File: config.mk
export PLATFORM = asap7
export DESIGN_NAME = atmega_uart_bus_bridge
export DESIGN_NICKNAME = d
export VERILOG_FILES = /design/src/rtl/atmega_uart_bus_bridge.sv
export SDC_FILE = /design/constraint.sdc
export NUM_CORES = 1
export LEC_CHECK = 0
export ABC_AREA = 1
export BUFFER_PORTS_ARGS = -buffer_cell BUFx2_ASAP7_75t_R
export CORE_MARGIN = 1
export CORE_UTILIZATION = 55
export CORNER = TC
export CTS_CLUSTER_DIAMETER = 15
export DETAILED_ROUTE_END_ITERATION = 8
export MAX_ROUTING_LAYER = M5
export PLACE_DENSITY = 0.84
export SYNTH_ARGS = -nofsm -noshare
export SYNTH_HDL_FRONTEND = slang
export SYNTH_SLANG_ARGS = --single-unit
File: constraint.sdc
# times in ps, capacitances in fF
create_clock -name clk_i -period 280 [get_ports clk_i]
set_input_delay 14 -clock clk_i [delete_from_list [all_inputs] [get_ports clk_i]]
set_output_delay 14 -clock clk_i [all_outputs]
set_load 3 [all_outputs]
File: src/rtl/atmega_uart_bus_bridge.sv
// UART debug initiator for the ATMEGA IO bus.
// Host sends 'W' addr data (write, ACK reply) or 'R' addr (read, data reply).
module atmega_uart_bus_bridge #(
    parameter int         BUS_ADDR_DATA_LEN = 8,
    parameter int         CLK_DIV           = 868,
    parameter int         TIMEOUT_BITS      = 32,
    parameter logic [7:0] ACK_BYTE          = 8'h4B
) (
    input  logic                         clk_i,
    input  logic                         rst_n_i,
    input  logic                         rx_i,
    output logic                         tx_o,
    output logic [BUS_ADDR_DATA_LEN-1:0] addr_o,
    output logic                         wr_o,
    output logic                         rd_o,
    output logic [7:0]                   bus_o,
    input  logic [7:0]                   bus_i,
    output logic                         busy_o,
    output logic                         err_o
);

    localparam int CNT_W    = $clog2(CLK_DIV);
    localparam int TO_LIMIT = CLK_DIV * TIMEOUT_BITS;
    localparam int TO_W     = $clog2(TO_LIMIT);

    localparam logic [CNT_W-1:0] CNT_ZERO  = {CNT_W{1'b0}};
    localparam logic [CNT_W-1:0] CNT_ONE   = {{(CNT_W-1){1'b0}}, 1'b1};
    localparam logic [CNT_W-1:0] DIV_LOAD  = CNT_W'(CLK_DIV - 1);
    localparam logic [CNT_W-1:0] HALF_LOAD = CNT_W'(CLK_DIV / 2 - 1);
    localparam logic [TO_W-1:0]  TO_ZERO   = {TO_W{1'b0}};
    localparam logic [TO_W-1:0]  TO_ONE    = {{(TO_W-1){1'b0}}, 1'b1};
    localparam logic [TO_W-1:0]  TO_LAST   = TO_W'(TO_LIMIT - 1);

    typedef enum logic [1:0] {RX_IDLE, RX_START, RX_DATA, RX_STOP} rx_state_t;
    typedef enum logic [2:0] {
        ST_CMD, ST_ADDR, ST_WDATA, ST_EXEC_WR, ST_EXEC_RD, ST_REPLY
    } state_t;

    logic [1:0]       r_rx_sync;
    logic             r_rx_prev;
    rx_state_t        r_rx_state, w_rx_state_nxt;
    logic [CNT_W-1:0] r_rx_cnt, w_rx_cnt_nxt;
    logic [2:0]       r_rx_bits, w_rx_bits_nxt;
    logic [7:0]       r_rx_shift, w_rx_shift_nxt;
    logic             r_byte_vld, w_byte_vld_nxt;
    logic             r_frm_err, w_frm_err_nxt;
    logic             w_rx_bit;

    state_t                       r_state, w_state_nxt;
    logic                         r_mode_rd;
    logic [BUS_ADDR_DATA_LEN-1:0] r_addr;
    logic [7:0]                   r_wdata;
    logic [7:0]                   r_reply;
    logic [TO_W-1:0]              r_to_cnt;
    logic                         r_wr, r_rd, r_err, r_busy;
    logic                         w_err_nxt, w_tx_load, w_to_exp, w_to_state;
    logic [7:0]                   w_tx_data;

    logic             r_tx_busy, r_tx;
    logic [CNT_W-1:0] r_tx_cnt;
    logic [3:0]       r_tx_bit;
    logic [9:0]       r_tx_shift;
    logic             w_tx_last, w_tx_busy_nxt;

    assign w_rx_bit = r_rx_sync[1];

    // Synchroniser and RX frame registers
    always_ff @(posedge clk_i) begin
        if (!rst_n_i) begin
            r_rx_sync  <= 2'b11;
            r_rx_prev  <= 1'b1;
            r_rx_state <= RX_IDLE;
            r_rx_cnt   <= CNT_ZERO;
            r_rx_bits  <= 3'd0;
            r_rx_shift <= 8'h00;
            r_byte_vld <= 1'b0;
            r_frm_err  <= 1'b0;
        end else begin
            r_rx_sync  <= {r_rx_sync[0], rx_i};
            r_rx_prev  <= r_rx_sync[1];
            r_rx_state <= w_rx_state_nxt;
            r_rx_cnt   <= w_rx_cnt_nxt;
            r_rx_bits  <= w_rx_bits_nxt;
            r_rx_shift <= w_rx_shift_nxt;
            r_byte_vld <= w_byte_vld_nxt;
            r_frm_err  <= w_frm_err_nxt;
        end
    end

    // RX next-state: mid-bit sampling driven by a down-counter
    always_comb begin
        w_rx_state_nxt = r_rx_state;
        w_rx_cnt_nxt   = r_rx_cnt;
        w_rx_bits_nxt  = r_rx_bits;
        w_rx_shift_nxt = r_rx_shift;
        w_byte_vld_nxt = 1'b0;
        w_frm_err_nxt  = 1'b0;
        case (r_rx_state)
            RX_IDLE: begin
                if (r_rx_prev && !w_rx_bit) begin
                    w_rx_state_nxt = RX_START;
                    w_rx_cnt_nxt   = HALF_LOAD;
                end else begin
                    w_rx_cnt_nxt = CNT_ZERO;
                end
            end
            RX_START: begin
                if (r_rx_cnt != CNT_ZERO) begin
                    w_rx_cnt_nxt = r_rx_cnt - CNT_ONE;
                end else if (!w_rx_bit) begin
                    w_rx_state_nxt = RX_DATA;
                    w_rx_cnt_nxt   = DIV_LOAD;
                    w_rx_bits_nxt  = 3'd0;
                end else begin
                    w_rx_state_nxt = RX_IDLE;
                end
            end
            RX_DATA: begin
                if (r_rx_cnt != CNT_ZERO) begin
                    w_rx_cnt_nxt = r_rx_cnt - CNT_ONE;
                end else begin
                    w_rx_shift_nxt = {w_rx_bit, r_rx_shift[7:1]};
                    w_rx_cnt_nxt   = DIV_LOAD;
                    if (r_rx_bits == 3'd7) begin
                        w_rx_state_nxt = RX_STOP;
                    end else begin
                        w_rx_bits_nxt = r_rx_bits + 3'd1;
                    end
                end
            end
            RX_STOP: begin
                if (r_rx_cnt != CNT_ZERO) begin
                    w_rx_cnt_nxt = r_rx_cnt - CNT_ONE;
                end else begin
                    w_byte_vld_nxt = w_rx_bit;
                    w_frm_err_nxt  = !w_rx_bit;
                    w_rx_state_nxt = RX_IDLE;
                end
            end
            default: w_rx_state_nxt = RX_IDLE;
        endcase
    end

    assign w_to_state = (r_state == ST_ADDR) || (r_state == ST_WDATA);
    assign w_to_exp   = w_to_state && !r_byte_vld && (r_to_cnt == TO_LAST);

    // Parser next-state; errors are OR-ed so coincident causes give one pulse
    always_comb begin
        w_state_nxt = r_state;
        w_err_nxt   = 1'b0;
        w_tx_load   = 1'b0;
        w_tx_data   = r_reply;
        if (r_frm_err || w_to_exp) begin
            w_err_nxt   = 1'b1;
            w_state_nxt = ST_CMD;
        end else begin
            case (r_state)
                ST_CMD: begin
                    if (r_byte_vld && (r_rx_shift == 8'h57 || r_rx_shift == 8'h52)) begin
                        w_state_nxt = ST_ADDR;
                    end else begin
                        w_err_nxt = r_byte_vld;
                    end
                end
                ST_ADDR: begin
                    if (r_byte_vld) begin
                        w_state_nxt = r_mode_rd ? ST_EXEC_RD : ST_WDATA;
                    end else begin
                        w_state_nxt = ST_ADDR;
                    end
                end
                ST_WDATA: begin
                    if (r_byte_vld) begin
                        w_state_nxt = ST_EXEC_WR;
                    end else begin
                        w_state_nxt = ST_WDATA;
                    end
                end
                ST_EXEC_WR, ST_EXEC_RD: begin
                    // Launch the reply straight away when TX is free so the
                    // start bit follows the strobe by one cycle.
                    w_tx_data = (r_state == ST_EXEC_RD) ? bus_i : ACK_BYTE;
                    w_tx_load = !r_tx_busy;
                    w_state_nxt = r_tx_busy ? ST_REPLY : ST_CMD;
                end
                ST_REPLY: begin
                    w_err_nxt = r_byte_vld;
                    if (!r_tx_busy) begin
                        w_tx_load   = 1'b1;
                        w_state_nxt = ST_CMD;
                    end else begin
                        w_state_nxt = ST_REPLY;
                    end
                end
                default: w_state_nxt = ST_CMD;
            endcase
        end
    end

    assign w_tx_last     = (r_tx_cnt == CNT_ZERO) && (r_tx_bit == 4'd9);
    assign w_tx_busy_nxt = w_tx_load || (r_tx_busy && !w_tx_last);

    // Parser state, latched fields, timeout and registered outputs
    always_ff @(posedge clk_i) begin
        if (!rst_n_i) begin
            r_state   <= ST_CMD;
            r_mode_rd <= 1'b0;
            r_addr    <= {BUS_ADDR_DATA_LEN{1'b0}};
            r_wdata   <= 8'h00;
            r_reply   <= 8'h00;
            r_to_cnt  <= TO_ZERO;
            r_wr      <= 1'b0;
            r_rd      <= 1'b0;
            r_err     <= 1'b0;
            r_busy    <= 1'b0;
        end else begin
            r_state <= w_state_nxt;
            r_wr    <= (w_state_nxt == ST_EXEC_WR);
            r_rd    <= (w_state_nxt == ST_EXEC_RD);
            r_err   <= w_err_nxt;
            r_busy  <= (w_state_nxt != ST_CMD) || w_tx_busy_nxt;
            if (r_state == ST_CMD && r_byte_vld) begin
                r_mode_rd <= (r_rx_shift == 8'h52);
            end
            if (r_state == ST_ADDR && r_byte_vld) begin
                r_addr <= r_rx_shift[BUS_ADDR_DATA_LEN-1:0];
            end
            if (r_state == ST_WDATA && r_byte_vld) begin
                r_wdata <= r_rx_shift;
            end
            if (r_state == ST_EXEC_WR || r_state == ST_EXEC_RD) begin
                r_reply <= w_tx_data;
            end
            r_to_cnt <= (w_to_state && !r_byte_vld) ? r_to_cnt + TO_ONE : TO_ZERO;
        end
    end

    // TX shifter: start, 8 data bits LSB first, stop
    always_ff @(posedge clk_i) begin
        if (!rst_n_i) begin
            r_tx_busy  <= 1'b0;
            r_tx       <= 1'b1;
            r_tx_cnt   <= CNT_ZERO;
            r_tx_bit   <= 4'd0;
            r_tx_shift <= 10'h3FF;
        end else if (w_tx_load) begin
            r_tx_busy  <= 1'b1;
            r_tx       <= 1'b0;
            r_tx_cnt   <= DIV_LOAD;
            r_tx_bit   <= 4'd0;
            r_tx_shift <= {1'b1, w_tx_data, 1'b0};
        end else if (r_tx_busy) begin
            if (r_tx_cnt != CNT_ZERO) begin
                r_tx_cnt <= r_tx_cnt - CNT_ONE;
            end else if (r_tx_bit == 4'd9) begin
                r_tx_busy <= 1'b0;
                r_tx      <= 1'b1;
            end else begin
                r_tx_bit   <= r_tx_bit + 4'd1;
                r_tx       <= r_tx_shift[1];
                r_tx_shift <= {1'b1, r_tx_shift[9:1]};
                r_tx_cnt   <= DIV_LOAD;
            end
        end
    end

    assign tx_o   = r_tx;
    assign addr_o = r_addr;
    assign wr_o   = r_wr;
    assign rd_o   = r_rd;
    assign bus_o  = r_wdata;
    assign busy_o = r_busy;
    assign err_o  = r_err;

endmodule

Word level (Yosys, flattened, before mapping):

Cells that the tools add are included.

* bits in registers: 100
* bits of input ports: 11
* logic and storage cells: 153

* add/subtract/negate cells: 5
* equality and inequality tests: 28
* mux-type cells: 50
* bitwise operators: 5
* reduce and logical (&&, ||, !) cells: 41

Operators with widths (number)
* 2-to-1 mux 10 bit: 8
* 2-to-1 mux 9 bit: 5
* case mux 10 bit (4 select lines): 1
* 2-to-1 mux 3 bit: 9
* 2-to-1 mux 8 bit: 3
* != test 2 bit, second input constant: 11
* nonzero test 10 bit: 2
* subtractor 10 x 1 -> 10 bit, second input constant: 2
* == test 8 x 7 -> 1 bit, second input constant: 2
* adder 15 x 1 -> 15 bit, second input constant: 1
* == test 15 bit, second input constant: 1
* 2-to-1 mux 1 bit: 13
* == test 3 bit, second input constant: 4
* 2-to-1 mux 2 bit: 6
* case mux 3 bit (4 select lines): 1
* AND reduction 2 bit: 6
* logical NOT 10 bit: 1
* AND reduction 5 bit: 2
* == test 3 x 2 -> 1 bit, second input constant: 3
* logical AND 1 bit: 9
* case mux 2 bit (4 select lines): 1
* logical OR 1 bit: 6
* != test 3 bit, second input constant: 2
* case mux 3 bit (2 select lines): 1
* other kinds (16): 29

Longest topological paths before layout:

Gate-level depths: netlist of run 1.

* depth after elaboration: 8
* gate-level depth with buffers: 12
* mapped depth without buffers: 12

Worst setup path before layout of run 1:

No wires, ideal clock.

* path type: reg-to-reg
* from: register r_state[1]
* to: register r_tx_cnt[1]
* setup time: 21.5 ps
* data arrival time: 299.1 ps
* data required time: 258.5 ps
* path slack: -40.6 ps
* stages on the path, launching flop included: 11
* buffers on the path: 0
* clock period less this slack: 320.6 ps
* path through: DFFHQNx1 > INVx3 > NOR2x1 > NAND2x1 > AOI21x1 > NAND2x1 > OAI21x1 > NOR2x2 > AOI21x1 > NAND2x1 > AOI21x1

* cells in the longest elaborated chain, start to end: 8

Ends and longest elaborated chain
* start: declaration: RTL line 49 `state_t r_state, w_state_nxt;`
* start signal: assignment: RTL line 217 `r_state <= w_state_nxt;`
* branches (longest 5 deep; another with == test 3 x 2 -> 1 bit)
* 2-to-1 mux 1 bit (*): RTL line 153 `if (r_frm_err || w_to_exp) begin`
* != test 3 bit (no line) / nonzero test 2 bit (equally long branches)
* AND reduction 2 bit (no line)
* end signal: assignment: RTL line 254 `r_tx_cnt <= r_tx_cnt - CNT_ONE;`
* end: declaration: RTL line 60 `logic [CNT_W-1:0] r_tx_cnt;`

Every way passes the cells marked *.
A chain may end at the register's enable or synchronous reset.

Worst setup path in the final report of run 1:

* from: register r_state[1]
* to: register r_tx_cnt[5]

Same word-level chain as after synthesis.

==> metrics, run 1 <==
Max Fclk=3.38 GHz; hold depth=5; min cycle time layout=296 ps; clk buf depth=2; die width=between 10 and 15 um; crit path capture type=flip-flop; outcome=finished, violations left; Slowest cell on crit path=DFFHQNx2; share of post-route cells with drive strength above 1=36.7%; Synth top area share=38.2%; max-slew violations=0; crit path from=r_state[1]$_SDFF_PN0_; Core ar.=about 140 um2; Slew HR=about two thirds; crit path max fanout=6; Post-layout nets=roughly 750; Fin. Hold Viols=0; most numerous cell in the Yosys netlist=DFFHQNx1; Critical Path AT=347 ps; FF+latch count, synth=just under 100; largest net degree at the start of global routing=39; MaxCap Viol Count=0; Clock Latency Late Sink=67 ps; initial core utilization=55.8%; CTS buffer count=9; Synth Flop Type=DFFHQNx1; PD cells=around 9000 nW/um2; Most Frequent Cell on Critical Path=AOI21x1; Mean Syn Cell Area=between 0.1 and 0.15 um2; sequential area share after synthesis=38.2%; Worst Hold End=r_reply[4]$_SDFFE_PN0P_; delay-heaviest family, CP=compound AO/OA/AOI/OAI gates; area grow syn2layout=22.2%; startpoint types=flip-flop; Clock transition at path regs=29 ps; RSZ-0062 raised after global routing=true; WP data required=331 ps; reg2reg path depth=11; WS Path Type=reg -> reg; First-pass DRT Iterations=4; slew of the pin with the lowest slew margin=102 ps; final wirelength=1370 um; Mapped Nets=614; Yosys warning count=1; IO buf count=31; top cells by area, synth=DFFHQNx1, NAND2x1, NOR2x1; top cell type by total area after synthesis=DFFHQNx1; CTS root buffer=BUFx4; Max IR drop VDD=3.94 mV; reg2reg end=r_tx_cnt[5]$_SDFFE_PN0P_; via density per instance=6.39; asr flop ratio synth=0%; P_leak=100 nW; Hold Crit Start=bus_i[4]; die height=between 10 and 15 um; vias post-DR=5307; CP cell instances=BUFx6f -> NOR2x2 -> NAND2x2 -> AOI21x1 -> NAND2x1 -> OAI21x1 -> NOR2x2 -> AOI21x1 -> BUFx6f -> NAND2x1 -> AOI21x1; Synth top cells by count=DFFHQNx1, INVx1, NAND2x1; Hold Slack=roughly 3.0 ps; GRT overflow=0; reg2reg start=r_state[1]$_SDFF_PN0_; vias in the first global route=approximately 5.3k; row cnt=43; antenna cell count=0; CP peak stage delay=72 ps; Routed WL per cell=1.65 um; crit path buf inv count=2; clock sinks=99; area of the die=188 um2; Final GP Congestion=between 0.5 and 0.6; # H-tree levels=3; synthesized cell area=75.6 um2; Starting DRT DRC Count=46; placed instance count=slightly below 800; Final period util=106%; Layout Cells excl Fill=830; Boundary Pins=32; violated checks=negative setup slack; Yosys cell types=35; GRT Util Overall=11.8%; setup ws final=-16.1 ps; flop2flop setup slack=-16 ps; antenna-violating nets left=0; Syn Inst Count=about 600; worst hold path type=in -> reg; Clock Skew=roughly 5 ps; post-place setup slack=-18.2 ps; drt drc=0; Post-DP HPWL=1010 um; first-pass GRT wire length=2280 um; CTS tree=done; final setup fails=33
[cells by family (layout without fill, tap and decap cells)]
logic type | Yosys count | count (layout) | synth area share (%)
and+or+nand+nor | 252 | 252 | 32.6
AOI/OAI and AO/OA | 138 | 138 | 19.9
buffers and inverters | 106 | 247 | 7.54
xor gates and xnor gates | 8 | 8 | 1.70
DFF | 99 | 99 | 38.2
[per-stage QoR]
stage          total power [W]  cell area (um2)  util, %  setup TNS [ps]
6_report              0.000809             92.4     68.2            -296
5_1_grt               0.000830             92.4     68.2            -638
4_1_cts               0.000788             90.5     66.8            -121
3_5_place_dp          0.000570             86.3     63.7            -328
3_3_place_gp          0.000567             86.3     63.7            -169
2_1_floorplan         0.000547             75.7        -            -836
[worst max path at each step]
stage,end,depth (start not counted)
after floorplan,r_tx_shift[2]$_SDFFE_PN1P_,10
after global placement,r_tx_shift[7]$_SDFFE_PN1P_,13
after detailed placement,r_tx_shift[4]$_SDFFE_PN1P_,13
after CTS,r_tx_shift[4]$_SDFFE_PN1P_,11
after global routing,r_tx_shift[1]$_SDFFE_PN1P_,11
final,r_tx_cnt[5]$_SDFFE_PN0P_,11
[state kept, by name, indices dropped and copies added (netlist names), 3 cells and up]
name        count
r_to_cnt       15
r_rx_cnt       10
r_tx_cnt       10
addr_o          8
bus_o           8
r_reply         8
r_rx_shift      8
r_tx_shift      8
r_tx_bit        4
r_rx_bits       3
r_state         3
[final cells by class]
type	count	area, um2
Fill cell	636	43.1
Timing Repair Buffer	146	13.1
Clock inverter	5	0.452
Multi-Input combinational cell	398	42.2
Inverter	86	4.08
Tap cell	86	2.51
Sequential cell	99	28.9
Clock buffer	10	1.12
[what timing repair did]
action | in CTS | in global routing
endpoints found under the setup margin | 56 | 59
endpoints found under the hold margin | 14 | 1
resized for setup | 15 | 21
pin swaps | 18 | 23
cloned | 0 | 1
setup buffers | 12 | 8
hold buffers | 12 | 1
[layer usage]
metal  wire length, um  GRT usage, %  vias up
M2                 512          18.8     2850
M4                  70          2.02       40
M6                   0             -        0
M5                  33          2.45        0
M7                   0             -        -
M3                 751          20.3      200
M1                   -             -     2217
[worst min-delay path: cells and delay by family]
| kind | cells | cell delay [ps] |
|---|---|---|
| simple gates | 3 | 39 |
| buf+inv | 2 | 33 |
[placed cells by master, fill, tap and decap left out, drive strengths merged, types with 12 or more instances in the layout]
cell	count
OA21	12
NAND2	84
OR3	16
OA211	18
AO21	34
OAI21	25
BUF	156
INV	91
AOI21	44
AND3	22
DFFHQN	99
NOR2	73
AND2	27
[power breakdown]
group	total [W]	internal (W)	leakage (nW)	switching, W
clock	0.000228	0.0000828	1.92	0.000145
sequential	0.000431	0.000425	21.7	0.00000623
combinational	0.000149	0.0000711	76.3	0.0000783
total	0.000809	0.000579	100	0.000230
(Power assumes the default switching activity.)
==> run 2: changes to the inputs <==
--- a/config.mk
+++ b/config.mk
@@ -7,8 +7,11 @@
 export LEC_CHECK = 0
 export ABC_AREA = 1
 export BUFFER_PORTS_ARGS = -buffer_cell BUFx2_ASAP7_75t_R
+export CELL_PAD_IN_SITES_DETAIL_PLACEMENT = 1
+export CELL_PAD_IN_SITES_GLOBAL_PLACEMENT = 1
+export CORE_ASPECT_RATIO = 1.75
 export CORE_MARGIN = 1
-export CORE_UTILIZATION = 55
+export CORE_UTILIZATION = 44
 export CORNER = TC
 export CTS_CLUSTER_DIAMETER = 15
 export DETAILED_ROUTE_END_ITERATION = 8
==> run 2 against run 1 <==
The run still ends with negative setup slack unresolved. Count of clock-buffer cells in the layout grew 1. Global-route usage shrank 0.47 points. First-iteration DRC count grew 150%. Sequential power is essentially flat. Combinational power grew 6%. Wire length grew 17%. Die area grew 22%. Cell area grew 1.8%. Hold slack lost 0.32 ps. Utilization shrank 12 points. Non-clock buffer count is the same.
==> metrics, run 2 (synthesis results as in run 1) <==
Critical Path AT=360 ps (was 347 ps); Final period util=108% (was 106%); outcome=finished, violations left (unchanged); Layout Cells excl Fill=871 (was 830); vias in the first global route=5572 (was 5255); MaxCap Viol Count=0 (unchanged); Post-layout nets=751 (unchanged); via density per instance=6.08 (was 6.39); IO buf count=31 (unchanged); die width=11.9 um (was 13.7 um); drt drc=0 (unchanged); antenna-violating nets left=0 (unchanged); clock sinks=99 (unchanged); setup ws final=-23.5 ps (was -16.1 ps); WP data required=337 ps (was 331 ps); top sig layer=M5 (unchanged); die height=19.3 um (was 13.7 um); RSZ-0062 raised after global routing=true (unchanged); Boundary Pins=32 (unchanged); reg2reg start=r_state[0]$_SDFF_PN0_ (was r_state[1]$_SDFF_PN0_); Clock transition at path regs=31 ps (was 29 ps); reg2reg end=r_tx_bit[1]$_SDFFE_PP0P_ (was r_tx_cnt[5]$_SDFFE_PN0P_); vias post-DR=5295 (was 5307); flop2flop setup slack=-24 ps (was -16 ps); area grow syn2layout=24.4% (was 22.2%); CTS tree=done (unchanged); Final GP Congestion=0.610 (was 0.596); First-pass DRT Iterations=4 (unchanged); reg2reg path depth=11 (unchanged); commonest cells after routing, fill and taps aside=DFFHQNx1, BUFx3, INVx1 (unchanged); PD cells=9200 nW/um2 (was 8750 nW/um2); min cycle time layout=304 ps (was 296 ps); most flop-heavy register=r_to_cnt (unchanged); commonest non-fill, non-tap cell in the layout=DFFHQNx1 (unchanged); Starting DRT DRC Count=114 (was 46); first-pass GRT wire length=2570 um (was 2280 um); hold depth=5 (unchanged); Hold Crit Start=bus_i[2] (was bus_i[4]); Clock Latency Late Sink=69 ps (was 67 ps); CTS buffer count=9 (unchanged); startpoint types=flip-flop (unchanged); M3 wire len=990 um (was 751 um); CTS root buffer=BUFx4 (unchanged); crit path capture type=flip-flop (unchanged); Max Fclk=3.29 GHz (was 3.38 GHz); final wirelength=1600 um (was 1370 um); Max IR drop VDD=3.96 mV (was 3.94 mV); Slew HR=67.1% (was 68.1%); max reg flops=15 (unchanged); violated checks=negative setup slack (unchanged); GRT Util Overall=11.3% (was 11.8%); GRT overflow=0 (unchanged); WS Path Type=reg -> reg (unchanged); routed wl M4=56 um (was 70 um); max-slew violations=0 (unchanged); Core ar.=167 um2 (was 135 um2); Clock Skew=5.73 ps (was 5.12 ps); Post-DP HPWL=1210 um (was 1010 um); Fin. Hold Viols=0 (unchanged); Regs by FF count=r_to_cnt (15), r_rx_cnt (10), r_tx_cnt (10) (unchanged); placed instance count=832 (was 781); clk buf depth=2 (unchanged); slew of the pin with the lowest slew margin=105 ps (was 102 ps); wl on M2=514 um (was 512 um); row cnt=63 (was 43); antenna cell count=0 (unchanged); initial core utilization=45.2% (was 55.8%); # H-tree levels=3 (unchanged); largest net degree at the start of global routing=29 (was 39); final setup fails=38 (was 33); Worst Hold End=r_reply[2]$_SDFFE_PN0P_ (was r_reply[4]$_SDFFE_PN0P_); area of the die=230 um2 (was 188 um2); share of post-route cells with drive strength above 1=36.6% (was 36.7%); crit path from=r_state[0]$_SDFF_PN0_ (was r_state[1]$_SDFF_PN0_); crit path max fanout=8 (was 6); Routed WL per cell=1.84 um (was 1.65 um); P_leak=100 nW (about the same); post-place setup slack=-17.5 ps (was -18.2 ps); worst hold path type=in -> reg (unchanged)
[run 2: metal layers]
layer	vias to the layer above	track usage, %
M1	2219	-
M2	2908	15.4
M3	127	21.8
M4	41	1.51
M5	0	2.49
M6	0	-
M7	-	-
[run 2: worst max-delay path by stage]
stage,end,slack [ps],depth (start not counted)
after floorplan,r_tx_shift[2]$_SDFFE_PN1P_,-34,10
after global placement,r_tx_shift[4]$_SDFFE_PN1P_,-12,12
after detailed placement,r_tx_shift[4]$_SDFFE_PN1P_,-18,12
after CTS,r_tx_shift[7]$_SDFFE_PN1P_,-18,11
after global routing,r_tx_shift[6]$_SDFFE_PN1P_,-35,12
final,r_tx_bit[1]$_SDFFE_PP0P_,-24,11
[run 2: what timing repair did]
action	CTS	global route
resized for setup	11	24
setup buffers	3	8
cloned	0	1
hold buffers	12	0
endpoints found under the setup margin	59	61
pin swaps	18	19
hold endpoints to repair	13	0
[run 2: stage by stage]
| stage | setup TNS (ps) | cell area (um2) | hold slack, ps | total power (W) | util, % |
|---|---|---|---|---|---|
| after CTS | -454 | 92.2 | 1.04 | 0.000837 | 55.2 |
| after global routing | -1010 | 94.0 | 2.28 | 0.000884 | 56.2 |
| final | -579 | 94.0 | 2.68 | 0.000865 | 56.2 |
| after floorplan | -836 | 75.7 | 24.7 | 0.000547 | - |
| after detailed placement | -378 | 88.3 | 43.2 | 0.000572 | 52.8 |
| after global placement | -167 | 88.3 | 42.8 | 0.000569 | 52.8 |
[run 2: where the power goes]
part,total [W],internal [W],switching (W)
sequential,0.000430,0.000425,0.00000563
clock,0.000277,0.000119,0.000157
combinational,0.000158,0.0000752,0.0000830
[run 2: final cells by class]
type                       instances  area, um2
clock buffer                      11       1.56
multi-input combinational        398       42.0
timing repair buffer             146       13.1
clock inverter                     5      0.685
sequential                        99       28.9
inverter                          86       4.08
tap                              126       3.67
fill                            1195       73.2
[run 2: critical path, stage by stage (launching register included)]
cell,delay [ps]
DFFHQNx2,83
INVx3,18
NAND2x2,12
AOI21x1,17
NAND2x1,16
NOR2x1,14
AOI21x1,19
NAND2x2,25
OAI21x1,15
BUFx6f,26
INVx6,13
AND3x2,28
==> run 3: changes to the inputs <==
--- a/config.mk
+++ b/config.mk
@@ -17,6 +17,7 @@
 export DETAILED_ROUTE_END_ITERATION = 8
 export MAX_ROUTING_LAYER = M5
 export PLACE_DENSITY = 0.84
+export SETUP_SLACK_MARGIN = 10.0
 export SYNTH_ARGS = -nofsm -noshare
 export SYNTH_HDL_FRONTEND = slang
 export SYNTH_SLANG_ARGS = --single-unit
==> run 3 against run 2 <==
The run still ends with negative setup slack unresolved. Sequential power hardly changed. Sequential share of layout area shrank 0.33 points. Highest routed layer unchanged. Die area is the same. First-iteration DRC count up 14%. Cell count unchanged. Non-clock buffer count unchanged. Largest power group unchanged. Critical path depth unchanged. Register-to-register slack barely moved. Total power up 2.0%. Cell area up 1.1%. Critical path type unchanged. Combinational power increased by 8%. Flip-flop and latch count is the same.
==> metrics, run 3 (synthesis results as in run 1) <==
outcome=finished, violations left (unchanged); violated checks=negative setup slack (unchanged); Core ar.=167 um2 (unchanged); CP cell instances=BUFx6f -> NAND2x1 -> AOI21x1 -> NAND2x1 -> OAI21x1 -> BUFx3 -> NOR2x2 -> AOI21x1 -> BUFx6f -> BUFx6f -> AOI21x1 (was INVx3 -> NAND2x2 -> AOI21x1 -> NAND2x1 -> NOR2x1 -> AOI21x1 -> NAND2x2 -> OAI21x1 -> BUFx6f -> INVx6 -> AND3x2); row cnt=63 (unchanged); GRT Util Overall=11.9% (was 11.3%); first-pass GRT wire length=2690 um (was 2570 um); antenna-violating nets left=0 (unchanged); delay-heaviest family, CP=buffers and inverters (was simple AND/OR/NAND/NOR gates); GRT overflow=0 (unchanged); post-route cell area=95.1 um2 (was 94.0 um2); CTS buffer count=9 (unchanged); startpoint types=flip-flop (unchanged); clk buf depth=2 (unchanged); FILL cells=1196 (was 1195); die height=19.3 um (unchanged); Boundary Pins=32 (unchanged); area of the die=230 um2 (unchanged); PD cells=9280 nW/um2 (was 9200 nW/um2); clock sinks=99 (unchanged); reg2reg end=busy_o$_SDFF_PN0_ (was r_tx_bit[1]$_SDFFE_PP0P_); Net Sw Frac=28.0% (was 28.4%); share of post-route cells with drive strength above 1=38.4% (was 36.6%); internal power=0.000635 W (was 0.000619 W); CP peak stage delay=84 ps (was 83 ps); area grow syn2layout=25.8% (was 24.4%); CTS tree=done (unchanged); final wirelength=1680 um (was 1600 um); MaxCap Viol Count=0 (unchanged); Clock transition at path regs=32 ps (was 31 ps); Slew HR=68.3% (was 67.1%); IO buf count=31 (unchanged); RSZ-0062 raised after global routing=true (unchanged); via density per instance=6.14 (was 6.08); largest net degree at the start of global routing=41 (was 29); Max IR drop VDD=3.50 mV (was 3.96 mV); Hold Slack=3.97 ps (was 2.68 ps); Worst path depth=11 (unchanged); logic gate share of total power=19.2% (was 18.3%); Layout Cells excl Fill=871 (unchanged); crit path from=r_state[2]$_SDFF_PN0_ (was r_state[0]$_SDFF_PN0_); crit path max fanout=7 (was 8); placed instance count=820 (was 832); Fin. Hold Viols=0 (unchanged); most flop-heavy register=r_to_cnt (unchanged); Routed WL per cell=1.93 um (was 1.84 um); Flop pwr share=48.8% (was 49.7%); Max Fclk=3.29 GHz (about the same); worst hold path type=in -> reg (unchanged); flop2flop setup slack=-24 ps (about the same); CTS root buffer=BUFx4 (unchanged); commonest non-fill, non-tap cell in the layout=DFFHQNx1 (unchanged); drt drc=0 (unchanged); dpl cell area=87.4 um2 (was 88.3 um2); vias in the first global route=5634 (was 5572); Clock Latency Late Sink=69 ps (about the same); Post-DP HPWL=1230 um (was 1210 um); setup ws final=-24.0 ps (was -23.5 ps); P_leak=103 nW (was 100 nW); Clock Skew=6.02 ps (was 5.73 ps); # H-tree levels=3 (unchanged); Slowest cell on crit path=DFFHQNx2 (unchanged); Final GP Congestion=0.600 (was 0.610); Pwr Total=0.000882 W (was 0.000865 W); Psw=0.000247 W (was 0.000246 W); WS Path Type=reg -> reg (unchanged); die width=11.9 um (unchanged); Setup crit end=busy_o$_SDFF_PN0_ (was r_tx_bit[1]$_SDFFE_PP0P_); initial core utilization=45.2% (unchanged); Regs by FF count=r_to_cnt (15), r_rx_cnt (10), r_tx_cnt (10) (unchanged); reg2reg start=r_state[2]$_SDFF_PN0_ (was r_state[0]$_SDFF_PN0_); WP data required=333 ps (was 337 ps); Starting DRT DRC Count=130 (was 114); crit path buf inv count=4 (was 3); max reg flops=15 (unchanged); min cycle time layout=304 ps (about the same); Post-layout nets=751 (unchanged); Critical Path AT=357 ps (was 360 ps); reg2reg path depth=11 (unchanged); crit path capture type=flip-flop (unchanged); antenna cell count=0 (unchanged); vias post-DR=5352 (was 5295); Final period util=109% (was 108%); First-pass DRT Iterations=4 (unchanged); max-slew violations=0 (unchanged); Clock Power Share=32.0% (about the same); commonest cells after routing, fill and taps aside=DFFHQNx1, BUFx3, INVx1 (unchanged); post-place setup slack=-30.2 ps (was -17.5 ps); slew of the pin with the lowest slew margin=101 ps (was 105 ps); final setup fails=41 (was 38)
run 3: changes by cell type in the layout (fill, tap and decap cells not counted), sizes merged:
cell,change
BUF,+1
CKINVDC,-1
run 3: power by group through the flow:
stage	Clock [W]	Sequential, W	Combinational, W
global placement	0	0.000449	0.000120
detailed placement	0	0.000449	0.000123
global route	0.000295	0.000431	0.000176
floorplan	0	0.000449	0.0000978
CTS	0.000283	0.000431	0.000152
finish	0.000282	0.000430	0.000170
run 3: worst min-delay path by stage:
stage                                       endpoint  cells after the start     start  slack, ps
after global placement       r_rx_sync[0]$_SDFF_PN1_                      2      rx_i         42
after CTS                 r_tx_shift[5]$_SDFFE_PN1P_                      6  bus_i[4]          3
after floorplan              r_rx_sync[0]$_SDFF_PN1_                      1      rx_i         25
final                        r_reply[4]$_SDFFE_PN0P_                      5  bus_i[4]          4
after detailed placement     r_rx_sync[0]$_SDFF_PN1_                      2      rx_i         43
after global routing         r_reply[4]$_SDFFE_PN0P_                      5  bus_i[4]        0.8
run 3: final cells by class:
cell class	instances	area, um2	share of cell area [%]
sequential	99	28.9	30.4
tap	126	3.67	3.87
timing repair buffer	146	13.6	14.3
clock inverter	4	0.452	0.475
multi-input combinational	398	42.6	44.8
clock buffer	12	1.68	1.76
inverter	86	4.11	4.33
run 3: through the flow:
stage	utilization, %	TNS, ps
3_3_place_gp	52.3	-270
6_report	56.9	-489
5_1_grt	56.9	-923
2_1_floorplan	-	-836
4_1_cts	55.8	-323
3_5_place_dp	52.3	-545
run 3: routing by layer:
layer / routed length (um) / global-route usage (%)
M3: 1050 / 23.4
M7: 0 / -
M6: 0 / -
M4: 60 / 1.30
M2: 529 / 16.1
M5: 37 / 2.33
run 3: repair_timing:
item / in CTS / in global routing
hold endpoints to repair: 12 / 0
resized for setup: 31 / 21
pin swaps: 29 / 21
setup buffers: 14 / 8
hold buffers: 12 / 0
endpoints found under the setup margin: 61 / 65
gates cloned: 1 / 1
run 3: worst reg2reg max path, delay by kind of cell, from the launching register on:
| family | cells | stage delay (ps) |
|---|---|---|
| AO/OA/AOI/OAI | 4 | 59 |
| buffers and inverters | 4 | 105 |
| flip-flops | 1 | 84 |
| AND/OR/NAND/NOR | 3 | 42 |
